===== src/rtl/fd_pkg.sv =====
// fd_pkg: instruction field positions shared between the fetch/decode queue
// and the decode stage, plus the count-update encoding used by the queue control.
package fd_pkg;

  // Instruction field positions (bit indices within the instruction word)
  localparam int OPC_HI   = 31;
  localparam int OPC_LO   = 27;
  localparam int RD_HI    = 26;
  localparam int RD_LO    = 22;
  localparam int RS_HI    = 21;
  localparam int RS_LO    = 17;
  localparam int RT_HI    = 16;
  localparam int RT_LO    = 12;
  localparam int SHAMT_HI = 11;
  localparam int SHAMT_LO = 7;
  localparam int ALUOP_HI = 6;
  localparam int ALUOP_LO = 2;
  localparam int FIELD_W  = 5;
  localparam int IMM_W    = 17;
  localparam int TGT_W    = 27;

  // How the occupancy count moves in a given cycle
  typedef enum logic [1:0] {
    CNT_HOLD = 2'd0,
    CNT_INC  = 2'd1,
    CNT_DEC  = 2'd2
  } cnt_op_e;

endpackage


===== src/rtl/fd_fifo_ctrl.sv =====
// fd_fifo_ctrl: read/write pointers and occupancy count for the fetch/decode
// circular queue. Push and pop arrive already handshaken; flush wins over both.
module fd_fifo_ctrl
  import fd_pkg::*;
#(
  parameter int DEPTH = 2,
  parameter int PTR_W = $clog2(DEPTH),
  parameter int CNT_W = $clog2(DEPTH) + 1
) (
  input  logic             clock,
  input  logic             reset,
  input  logic             push,
  input  logic             pop,
  input  logic             flush,
  output logic [PTR_W-1:0] wr_ptr,
  output logic [PTR_W-1:0] rd_ptr,
  output logic [CNT_W-1:0] count,
  output logic             full,
  output logic             empty
);

  logic [PTR_W-1:0] wr_ptr_r, rd_ptr_r;
  logic [CNT_W-1:0] count_r;
  logic [PTR_W-1:0] wr_ptr_nxt_s, rd_ptr_nxt_s;
  logic [CNT_W-1:0] count_nxt_s;
  logic             push_s, pop_s, full_s, empty_s;
  cnt_op_e          cnt_op_s;

  // Status flags come straight from the count register
  always_comb begin
    full_s  = (count_r == CNT_W'(DEPTH));
    empty_s = (count_r == CNT_W'(0));
  end

  // Next pointers and count; DEPTH is a power of two so pointers wrap naturally
  always_comb begin
    push_s       = push && !flush && !full_s;
    pop_s        = pop && !flush && !empty_s;
    cnt_op_s     = CNT_HOLD;
    wr_ptr_nxt_s = wr_ptr_r;
    rd_ptr_nxt_s = rd_ptr_r;
    count_nxt_s  = count_r;
    case ({push_s, pop_s})
      2'b10:   cnt_op_s = CNT_INC;
      2'b01:   cnt_op_s = CNT_DEC;
      default: cnt_op_s = CNT_HOLD;
    endcase
    if (flush) begin
      wr_ptr_nxt_s = PTR_W'(0);
      rd_ptr_nxt_s = PTR_W'(0);
      count_nxt_s  = CNT_W'(0);
    end else begin
      if (push_s) begin
        wr_ptr_nxt_s = wr_ptr_r + PTR_W'(1);
      end else begin
        wr_ptr_nxt_s = wr_ptr_r;
      end
      if (pop_s) begin
        rd_ptr_nxt_s = rd_ptr_r + PTR_W'(1);
      end else begin
        rd_ptr_nxt_s = rd_ptr_r;
      end
      case (cnt_op_s)
        CNT_INC: count_nxt_s = count_r + CNT_W'(1);
        CNT_DEC: count_nxt_s = count_r - CNT_W'(1);
        default: count_nxt_s = count_r;
      endcase
    end
  end

  // Pointer and count registers, cleared immediately by reset
  always_ff @(posedge clock or negedge reset) begin
    if (!reset) begin
      wr_ptr_r <= PTR_W'(0);
      rd_ptr_r <= PTR_W'(0);
      count_r  <= CNT_W'(0);
    end else begin
      wr_ptr_r <= wr_ptr_nxt_s;
      rd_ptr_r <= rd_ptr_nxt_s;
      count_r  <= count_nxt_s;
    end
  end

  assign wr_ptr = wr_ptr_r;
  assign rd_ptr = rd_ptr_r;
  assign count  = count_r;
  assign full   = full_s;
  assign empty  = empty_s;

endmodule


===== src/rtl/fd_queue.sv =====
// fd_queue: fetch-to-decode instruction queue. Buffers DEPTH {instruction, PC}
// pairs, presents the head with its decoded fields (zero when empty), and
// supports a redirect flush. Defining FD_PERF_EN adds a saturating 32-bit
// stall_cycles counter output.
module fd_queue
  import fd_pkg::*;
#(
  parameter int DATA_W = 32,
  parameter int PC_W   = 32,
  parameter int DEPTH  = 2
) (
  input  logic                      clock,
  input  logic                      reset,
  input  logic                      in_valid,
  output logic                      in_ready,
  input  logic [DATA_W-1:0]         q_imem,
  input  logic [PC_W-1:0]           pc_in,
  input  logic                      flush,
  output logic                      out_valid,
  input  logic                      out_ready,
  output logic [DATA_W-1:0]         inst_data,
  output logic [PC_W-1:0]           pc_out,
  output logic [FIELD_W-1:0]        opcode,
  output logic [FIELD_W-1:0]        rd,
  output logic [FIELD_W-1:0]        rs,
  output logic [FIELD_W-1:0]        rt_R,
  output logic [FIELD_W-1:0]        shamt_R,
  output logic [FIELD_W-1:0]        aluop_R,
  output logic [IMM_W-1:0]          immed_I,
  output logic [TGT_W-1:0]          target_JI,
`ifdef FD_PERF_EN
  output logic [31:0]               stall_cycles,
`endif
  output logic [$clog2(DEPTH):0]    count
);

  localparam int PTR_W = $clog2(DEPTH);
  localparam int CNT_W = $clog2(DEPTH) + 1;

  logic [DATA_W-1:0] inst_mem_r [DEPTH];
  logic [PC_W-1:0]   pc_mem_r   [DEPTH];
  logic [PTR_W-1:0]  wr_ptr_s, rd_ptr_s;
  logic [CNT_W-1:0]  count_s;
  logic              full_s, empty_s;
  logic              push_s, pop_s;
  logic [DATA_W-1:0] head_inst_s;
  logic [PC_W-1:0]   head_pc_s;

  // Handshakes: ready/valid depend only on the registered count
  always_comb begin
    push_s = in_valid && !full_s && !flush;
    pop_s  = !empty_s && out_ready && !flush;
  end

  fd_fifo_ctrl #(
    .DEPTH (DEPTH),
    .PTR_W (PTR_W),
    .CNT_W (CNT_W)
  ) u_ctrl (
    .clock  (clock),
    .reset  (reset),
    .push   (push_s),
    .pop    (pop_s),
    .flush  (flush),
    .wr_ptr (wr_ptr_s),
    .rd_ptr (rd_ptr_s),
    .count  (count_s),
    .full   (full_s),
    .empty  (empty_s)
  );

  // Entry storage: written only on an accepted push, cleared by reset
  always_ff @(posedge clock or negedge reset) begin
    if (!reset) begin
      for (int i = 0; i < DEPTH; i++) begin
        inst_mem_r[i] <= DATA_W'(0);
        pc_mem_r[i]   <= PC_W'(0);
      end
    end else if (push_s) begin
      inst_mem_r[wr_ptr_s] <= q_imem;
      pc_mem_r[wr_ptr_s]   <= pc_in;
    end else begin
      inst_mem_r <= inst_mem_r;
      pc_mem_r   <= pc_mem_r;
    end
  end

  // Head presentation: nop and zero PC whenever nothing valid is buffered
  always_comb begin
    head_inst_s = DATA_W'(0);
    head_pc_s   = PC_W'(0);
    if (!empty_s) begin
      head_inst_s = inst_mem_r[rd_ptr_s];
      head_pc_s   = pc_mem_r[rd_ptr_s];
    end else begin
      head_inst_s = DATA_W'(0);
      head_pc_s   = PC_W'(0);
    end
  end

  assign in_ready  = !full_s;
  assign out_valid = !empty_s;
  assign inst_data = head_inst_s;
  assign pc_out    = head_pc_s;
  assign count     = count_s;

  assign opcode    = head_inst_s[OPC_HI:OPC_LO];
  assign rd        = head_inst_s[RD_HI:RD_LO];
  assign rs        = head_inst_s[RS_HI:RS_LO];
  assign rt_R      = head_inst_s[RT_HI:RT_LO];
  assign shamt_R   = head_inst_s[SHAMT_HI:SHAMT_LO];
  assign aluop_R   = head_inst_s[ALUOP_HI:ALUOP_LO];
  assign immed_I   = head_inst_s[IMM_W-1:0];
  assign target_JI = head_inst_s[TGT_W-1:0];

`ifdef FD_PERF_EN
  logic [31:0] stall_cycles_r;

  // Count cycles where decode holds back a valid head; saturates, ignores flush
  always_ff @(posedge clock or negedge reset) begin
    if (!reset) begin
      stall_cycles_r <= 32'd0;
    end else if (!empty_s && !out_ready && (stall_cycles_r != {32{1'b1}})) begin
      stall_cycles_r <= stall_cycles_r + 32'd1;
    end else begin
      stall_cycles_r <= stall_cycles_r;
    end
  end

  assign stall_cycles = stall_cycles_r;
`endif

endmodule


===== config.mk =====
export PLATFORM = ihp-sg13g2
export DESIGN_NAME = fd_queue
export DESIGN_NICKNAME = d
export VERILOG_FILES = /design/src/rtl/fd_pkg.sv /design/src/rtl/fd_fifo_ctrl.sv /design/src/rtl/fd_queue.sv
export SDC_FILE = /design/constraint.sdc
export NUM_CORES = 1
export LEC_CHECK = 0
export BUFFER_PORTS_ARGS = -buffer_cell sg13g2_buf_4
export CAP_MARGIN = 20
export CORE_ASPECT_RATIO = 1.25
export CORE_MARGIN = 20
export CORE_UTILIZATION = 45
export DETAILED_ROUTE_END_ITERATION = 6
export GPL_TIMING_DRIVEN = 0
export PLACE_DENSITY = 0.74
export SETUP_SLACK_MARGIN = 0.3
export SYNTH_ARGS = -nofsm -noshare
export SYNTH_HDL_FRONTEND = slang
export SYNTH_SLANG_ARGS = --single-unit
export TNS_END_PERCENT = 1

===== constraint.sdc =====
create_clock -name clock -period 1 [get_ports clock]
set_input_delay 0.1 -clock clock [delete_from_list [all_inputs] [get_ports clock]]
set_output_delay 0.1 -clock clock [all_outputs]
set_load 0.01 [all_outputs]

==> flow_summary.json, run 1 <==
{
  "status": "finished, violations left",
  "failed_checks": "max-fanout violations, negative setup slack",
  "layout-drive-gt1-share": 0.426,
  "worst_pin_slew_ps": 245,
  "place.gp.congestion": 0.559,
  "cts_sinks": 132,
  "vias": 5520,
  "avgRoutedWirePerCell_microns": 33.1,
  "skew_ps": 6.74,
  "period_minus_slack_ps": 1460,
  "syn_nets": 659,
  "hold_class": "primary input to flop",
  "grt_max_degree": 17,
  "start_kind": "flop",
  "grt.busiest_layer": "Metal2",
  "synth_comb_area_leader": "multiplexers",
  "cts_buffers": 49,
  "syn_to_final_growth_pct": 69.0,
  "grt_pass1_wl_mm": 48.3,
  "grt_use_metal4": 0,
  "wl_metal4_microns": 387,
  "layout_commonest_cell": "buf_4",
  "use_metal2": 0.283,
  "use_metal3": 0.154,
  "clkTransAtPathRegs_ps": 30,
  "worstPathMaxFanout": 8,
  "fillers": 887,
  "num_antenna_cells": 0,
  "ys_seq_area_frac": 0.545,
  "start_util": 0.460,
  "hpwl_mm": 23.4,
  "grt_usage": 0.106,
  "final_cells": 985,
  "synth_seq_cells": 132,
  "drt_iter0_drc": 222,
  "hold_violations": 0,
  "cts.path.max_buffers": 3,
  "tns_ps": -73780,
  "tapCellCount": 0,
  "drtPass1Iterations": 4,
  "grt_antenna_before_repair": 0,
  "fin_ws_ps": -461,
  "slew_headroom": 0.902,
  "grt_pass1_vias": 6121,
  "die_area_sq_mm": 0.0410,
  "io_pins": 211,
  "core_sq_mm": 0.0258,
  "rows": 47,
  "p_total_uw": 19900,
  "yosysWarnings": 1,
  "worstSetupEndpointType": "primary output",
  "max-cap-violations": 0,
  "muxShareOfSynthArea": 0.196,
  "cp_data_arrival_time_ps": 1360,
  "synthSimpleGateAreaFrac": 0.0985,
  "wl_metal2_mm": 18.6,
  "nets": 1052,
  "power_density_mw_per_mm2": 992,
  "period_share": 1.46,
  "cts_tree": "built",
  "cts_root_buf": "buf_8",
  "wl_metal3_mm": 13.6,
  "required_ps": 900,
  "ant_nets": 0,
  "p_leak_uw": 0.641,
  "gr-total-overflow": 0,
  "synth.avg_cell_area_sq_um": 20.1,
  "clk_latency_ps": 360,
  "vdd_drop_max_uv": 12800,
  "die_h_microns": 222,
  "multiInputGateArea_sq_mm": 0.00443,
  "synth_compound_area_frac": 0.0554,
  "dp_cells": 855,
  "htree_levels": 5,
  "drv_fanout": 1,
  "seq_area_sq_mm": 0.00647,
  "hold-worst-slack_ps": 36.9,
  "yosysUniqueCellTypes": 22,
  "setup_violations": 267,
  "clock.fmax_ghz": 0.685,
  "syn_inst": 590,
  "rsz0062_at_grt": "true",
  "io_buffers": 209,
  "final-max-slew-violation-count": 0,
  "worstSetupPathType": "flop to primary output",
  "drcViolationCount": 0,
  "wl_mm": 32.6,
  "syn-cell-area_sq_mm": 0.0119,
  "die_x_microns": 185,
  "synth_xor_area_frac": 0.00122,
  "final_cell_mix": "buf_4, dfrbpq_1, mux2_1",
  "viasPerCell": 5.60
}
-- critical path: stages (launching register included) --
cell      delay, ps
dfrbpq_2        180
buf_8            80
buf_16           70
buf_16           80
buf_16           80
buf_16           70
nand2b_1        100
a21oi_2         140
buf_2           120
buf_8            70
-- routing by layer --
layer	share of wire	vias up
Metal5	0	-
Metal4	0.012	0
Metal3	0.42	76
Metal2	0.57	2624
Metal1	-	2820
-- registers in the layout, indices dropped and copies added (netlist names) --
register       flops
u_ctrl.count       2
u_ctrl.wr_ptr      1
pc_mem_r          64
u_ctrl.rd_ptr      1
inst_mem_r        64
-- cells by family after synthesis --
logic type                Yosys count
DFF                               132
AOI/OAI and AO/OA                  72
xor gates and xnor gates            1
muxes                             128
buffers and inverters             117
and+or+nand+nor                   140
-- cell usage after synthesis (all sizes together) --
cell type | number | area (sq um)
o21ai | 3 | 27.2
buf | 113 | 1200
nor2b | 4 | 39.9
nand3b | 1 | 12.7
a21oi | 67 | 608
nand4 | 1 | 10.9
inv | 4 | 27.2
a22oi | 2 | 21.7
nand2 | 65 | 472
xor2 | 1 | 14.5
nor2 | 3 | 21.8
nand2b | 64 | 581
nor4 | 1 | 21.8
nand3 | 1 | 9.07
mux2 | 128 | 2320
dfrbpq | 132 | 6470
-- final timing paths --
| kind | from | to | slack [ps] | cells after the start |
|---|---|---|---|---|
| max | u_ctrl.rd_ptr | shamt_R[4] | -460 | 9 |
| min | in_valid | u_ctrl.count[0] | 40 | 4 |
| max reg2reg | u_ctrl.count[0] | inst_mem_r[0] | -260 | 10 |
| min reg2reg | pc_mem_r[21] | pc_mem_r[21] | 320 | 1 |
| max in group asynchronous | reset | pc_mem_r[13] | 320 | 6 |
| min in group asynchronous | reset | inst_mem_r[53] | 140 | 3 |
-- power by group --
group | switching [uW] | internal (uW)
logic | 1480 | 2510
clock network | 1970 | 4740
registers | 447 | 8710
-- final cells by class --
type | count | share of cell area
Buffer | 113 | 0.0771
Clock buffer | 49 | 0.0751
Clock inverter | 4 | 0.00109
Inverter | 4 | 0.00136
Multi-Input combinational cell | 341 | 0.221
Sequential cell | 132 | 0.323
Timing Repair Buffer | 342 | 0.301
-- per-stage QoR --
step	util	setup slack, ps	cell area [sq um]
floorplan	-	-18.2	11900
detailed placement	0.594	-892	15300
CTS	0.769	-441	19800
global route	0.778	-532	20000
global placement	0.578	-306	14900
finish	0.778	-461	20000
-- repair_timing --
item	CTS	global route
hold endpoints to repair	132	0
endpoints found under the setup margin	327	282
setup buffers	10	0
gates resized for setup	258	29
hold buffers	67	0
pin swaps	23	6
No activity file was read; power rests on OpenSTA's default activity.
==> run 2, diff against run 1 <==
- GPL_TIMING_DRIVEN: 0 -> not set
==> flow_summary.json, run 2 (same netlist as run 1, synthesis figures left out) <==
{
  "viasPerCell": 5.69,
  "die_h_microns": 222,
  "wl_mm": 28.8,
  "start_util": 0.460,
  "cpMaxStageDelayCell": "dfrbpq_2",
  "wl_metal4_microns": 284,
  "rows": 47,
  "failed_checks": "max-fanout violations, negative setup slack",
  "gr-total-overflow": 0,
  "slew_headroom": 0.915,
  "skew_ps": 7.35,
  "grt_pass1_wl_mm": 42.2,
  "max-cap-violations": 0,
  "layout_commonest_cell": "buf_4",
  "multiInputGateArea_sq_mm": 0.00451,
  "drv_fanout": 1,
  "tapCellCount": 0,
  "final_util": 0.719,
  "seq_area_sq_mm": 0.00647,
  "worstSetupPathType": "flop to primary output",
  "fin_area_sq_mm": 0.0185,
  "wl_metal3_mm": 12.1,
  "power_density_mw_per_mm2": 1040,
  "grt_max_degree": 17,
  "crit_path_frequent_cell": "buf_8",
  "num_antenna_cells": 0,
  "htree_levels": 5,
  "place.gp.congestion": 0.568,
  "worstPathMaxFanout": 8,
  "p_total_uw": 19300,
  "period_share": 1.24,
  "core_sq_mm": 0.0258,
  "hpwl_mm": 20.5,
  "layout-drive-gt1-share": 0.437,
  "clk_latency_ps": 360,
  "drtPass1Iterations": 4,
  "fin_ws_ps": -244,
  "setup_violations": 176,
  "worstSetupEndpointType": "primary output",
  "final-max-slew-violation-count": 0,
  "io_pins": 211,
  "grt_pass1_vias": 5678,
  "vias": 5196,
  "cts_root_buf": "buf_8",
  "worst_pin_slew_ps": 213,
  "fillers": 1019,
  "start_kind": "flop",
  "status": "finished, violations left",
  "placed_area_sq_mm": 0.0150,
  "clkTransAtPathRegs_ps": 20,
  "die_area_sq_mm": 0.0410,
  "drcViolationCount": 0,
  "clock.fmax_ghz": 0.804,
  "drt_iter0_drc": 243,
  "grt_usage": 0.0918,
  "die_x_microns": 185,
  "vdd_drop_max_uv": 17100,
  "hold_class": "primary input to flop",
  "cts_tree": "built",
  "wl_metal2_mm": 16.4,
  "final_cell_mix": "buf_4, dfrbpq_1, mux2_1",
  "syn_to_final_growth_pct": 56.2,
  "cpPeakStageDelay_ps": 200,
  "cp_data_arrival_time_ps": 1140,
  "required_ps": 900,
  "avgRoutedWirePerCell_microns": 31.6,
  "cts.path.max_buffers": 3,
  "rsz0062_at_grt": "true",
  "crit_chain": "buf_8 -> buf_8 -> nand2b_2 -> a21oi_2 -> buf_8 -> buf_4",
  "period_minus_slack_ps": 1240,
  "place_ws_ps": -37.2,
  "grt_antenna_before_repair": 0,
  "cts_sinks": 132,
  "p_leak_uw": 0.687,
  "cts_buffers": 49,
  "nets": 980,
  "io_buffers": 210,
  "ant_nets": 0,
  "hold_violations": 0
}
## run 2: cell types whose count changed in the layout (fill, tap and decap cells not counted), sizes merged
cell,delta
buf,-72
## run 2: area by class of cell
cell class	instances	share of cell area
clock buffers	49	0.0812
clock inverters	4	0.00118
inverters	4	0.00157
multi-input cells	341	0.244
flip-flops and latches	132	0.349
repair buffers	383	0.323
## run 2: worst paths after layout
kind | startpoint | end | slack, ps | depth (start not counted)
setup / recovery | u_ctrl.rd_ptr | rt_R[1] | -240 | 6
hold / removal | in_valid | u_ctrl.wr_ptr | 50 | 4
setup reg to reg | u_ctrl.count[1] | pc_mem_r[5] | -50 | 6
hold reg to reg | inst_mem_r[16] | inst_mem_r[16] | 310 | 1
max in group asynchronous | reset | pc_mem_r[63] | 560 | 3
min in group asynchronous | reset | pc_mem_r[33] | 90 | 2
## run 2: timing repair
item                                    4_1_cts  5_1_grt
endpoints found under the setup margin      274      274
gates resized for setup                     106       29
hold buffers                                 67        0
pin swaps                                    36       11
setup buffers                                 0        2
endpoints found under the hold margin       132        0
## run 2: power by group
part           switching [uW]  internal [uW]
Combinational            1340           2130
Sequential                459           8720
Clock                    1930           4740
Total                    3740          15600
## run 2: critical path, delay by kind of cell (launching register included)
| family | cells | cell delay [ps] |
|---|---|---|
| buffers and inverters | 4 | 370 |
| flip-flops | 1 | 200 |
| AND/OR/NAND/NOR | 1 | 120 |
| AO/OA/AOI/OAI | 1 | 90 |
## run 2: metrics by stage
step | hold WS, ps | TNS, ps | std cells
6_report | 54.4 | -27220 | 913
3_3_place_gp | 252 | -165 | 791
2_1_floorplan | 153 | -1380 | 590
4_1_cts | 31.8 | -29350 | 911
5_1_grt | 60.0 | -40650 | 913
3_5_place_dp | 255 | -1060 | 791
## run 2: per-layer routing
layer / GRT usage / up-vias / share of wire
Metal5: 0 / - / 0
Metal4: 0 / 0 / 0.0099
Metal3: 0.137 / 49 / 0.42
Metal2: 0.242 / 2479 / 0.57
Metal1: - / 2668 / -
==> run 3, diff against run 2 <==
- SETUP_SLACK_MARGIN: 0.3 -> 0.1
==> flow_summary.json, run 3 (same netlist as run 1, synthesis figures left out) <==
{
  "status": "finished, violations left",
  "failed_checks": "max-fanout violations, negative setup slack",
  "power_switching_uw": 3740,
  "final_util": 0.719,
  "start_util": 0.460,
  "layout-drive-gt1-share": 0.436,
  "comb_power_share": 0.179,
  "grt_usage": 0.0918,
  "grt_pass1_vias": 5678,
  "syn_to_final_growth_pct": 56.1,
  "rsz0062_at_grt": "true",
  "hold_violations": 0,
  "cpMaxStageDelayCell": "dfrbpq_2",
  "ff2ff_setup_slack_ps": -50,
  "clkTransAtPathRegs_ps": 20,
  "p_sw_frac": 0.193,
  "vdd_drop_max_uv": 17100,
  "p_clk_frac": 0.346,
  "hp-start": "in_valid",
  "num_antenna_cells": 0,
  "drt_iter0_drc": 244,
  "core_sq_mm": 0.0258,
  "p_leak_uw": 0.687,
  "holdPathEnd": "u_ctrl.wr_ptr",
  "period_share": 1.24,
  "seq_power_share": 0.475,
  "drtPass1Iterations": 4,
  "place.gp.congestion": 0.568,
  "tapCellCount": 0,
  "reg2regPathDepth": 6,
  "avgRoutedWirePerCell_microns": 31.6,
  "tns_ps": -27230,
  "final_cell_mix": "buf_4, dfrbpq_1, mux2_1",
  "start_kind": "flop",
  "r2r-end": "pc_mem_r[5]",
  "final-max-slew-violation-count": 0,
  "io_buffers": 210,
  "worstReg2RegStart": "u_ctrl.count[1]",
  "grt_max_degree": 17,
  "cts_root_buf": "buf_8",
  "worst_pin_slew_ps": 213,
  "cts_sinks": 132,
  "clock.fmax_ghz": 0.804,
  "hpwl_mm": 20.5,
  "placed_area_sq_mm": 0.0150,
  "die_x_microns": 185,
  "die_h_microns": 222,
  "cts_tree": "built",
  "worst_path_dominant_cell_family": "buffers and inverters",
  "viasPerCell": 5.70,
  "worstPathMaxFanout": 8,
  "cpPeakStageDelay_ps": 200,
  "fin_area_sq_mm": 0.0185,
  "drcViolationCount": 0,
  "cp_num_buf_inv": 4,
  "setup_violations": 176,
  "cts.path.max_buffers": 3,
  "crit_path_frequent_cell": "buf_8",
  "worstSetupPathType": "flop to primary output",
  "ant_nets": 0,
  "fin_ws_ps": -244,
  "slew_headroom": 0.915,
  "layout_commonest_cell": "buf_4",
  "period_minus_slack_ps": 1240,
  "io_pins": 211,
  "wl_mm": 28.8,
  "min_delay_path_depth": 4,
  "worstSetupEndpointType": "primary output",
  "vias": 5201,
  "gr-total-overflow": 0,
  "htree_levels": 5,
  "crit_chain": "buf_8 -> buf_8 -> nand2b_2 -> a21oi_2 -> buf_8 -> buf_4",
  "grt_pass1_wl_mm": 42.2,
  "hold_class": "primary input to flop",
  "die_area_sq_mm": 0.0410,
  "max-cap-violations": 0,
  "grt_antenna_before_repair": 0,
  "drv_fanout": 1,
  "nets": 980,
  "clk_latency_ps": 360,
  "intPower_uw": 15600,
  "rows": 47,
  "skew_ps": 7.38,
  "cp_data_arrival_time_ps": 1140,
  "cts_buffers": 49,
  "required_ps": 900,
  "power_density_mw_per_mm2": 1040
}
==> run 3: worst reg2reg max path, delay by kind of cell (launching register included) <==
family	cells	stage delay, ps
flip-flops	1	190
multiplexers	1	180
AND/OR/NAND/NOR	2	210
buffers and inverters	3	340
==> run 3: routing by layer <==
| layer | routed length (microns) | global-route usage | up-vias |
|---|---|---|---|
| Metal1 | - | - | 2669 |
| Metal2 | 16400 | 0.242 | 2483 |
| Metal3 | 12100 | 0.137 | 49 |
| Metal4 | 284 | 0 | 0 |
| Metal5 | 0 | 0 | - |
==> run 3: timing repair <==
item	in CTS	in global routing
resized for setup	104	29
pin swaps	35	11
endpoints found under the setup margin	262	267
hold buffers	67	0
hold endpoints to repair	132	0
setup buffers	0	2
==> run 3: power by group through the flow <==
stage,Sequential [uW],Combinational (uW),Clock (uW)
after floorplan,9040,1580,0
after global placement,9160,2820,0
after detailed placement,9200,2890,0
after CTS,9170,3320,6710
after global routing,9260,3690,6970
final,9170,3470,6680
==> run 3: how the worst max path moves through the flow <==
stage | from | endpoint | slack, ps | cells past startpoint
floorplan | u_ctrl.count[1] | inst_mem_r[0] | -20 | 7
global placement | u_ctrl.count[1] | inst_mem_r[28] | -10 | 6
detailed placement | u_ctrl.count[1] | pc_mem_r[42] | -40 | 5
CTS | u_ctrl.rd_ptr | pc_out[24] | -250 | 6
global route | u_ctrl.rd_ptr | inst_data[28] | -310 | 5
finish | u_ctrl.rd_ptr | rt_R[1] | -240 | 6
==> run 3: area by class of cell <==
class	count	area, sq um
fillers	1021	7240
clock buffers	49	1500
multi-input cells	341	4510
flip-flops and latches	132	6470
clock inverters	4	21.8
repair buffers	383	5970
inverters	4	29.0
==> run 3: metrics by stage <==
| step | instances | hold WS [ps] | total power, uW | worst slack [ps] |
|---|---|---|---|---|
| 6_report | 913 | 57.0 | 19300 | -244 |
| 2_1_floorplan | 590 | 153 | 10600 | -18.2 |
| 3_5_place_dp | 791 | 255 | 12100 | -37.2 |
| 4_1_cts | 911 | 31.8 | 19200 | -245 |
| 5_1_grt | 913 | 60.0 | 19900 | -311 |
| 3_3_place_gp | 791 | 252 | 12000 | -11.9 |
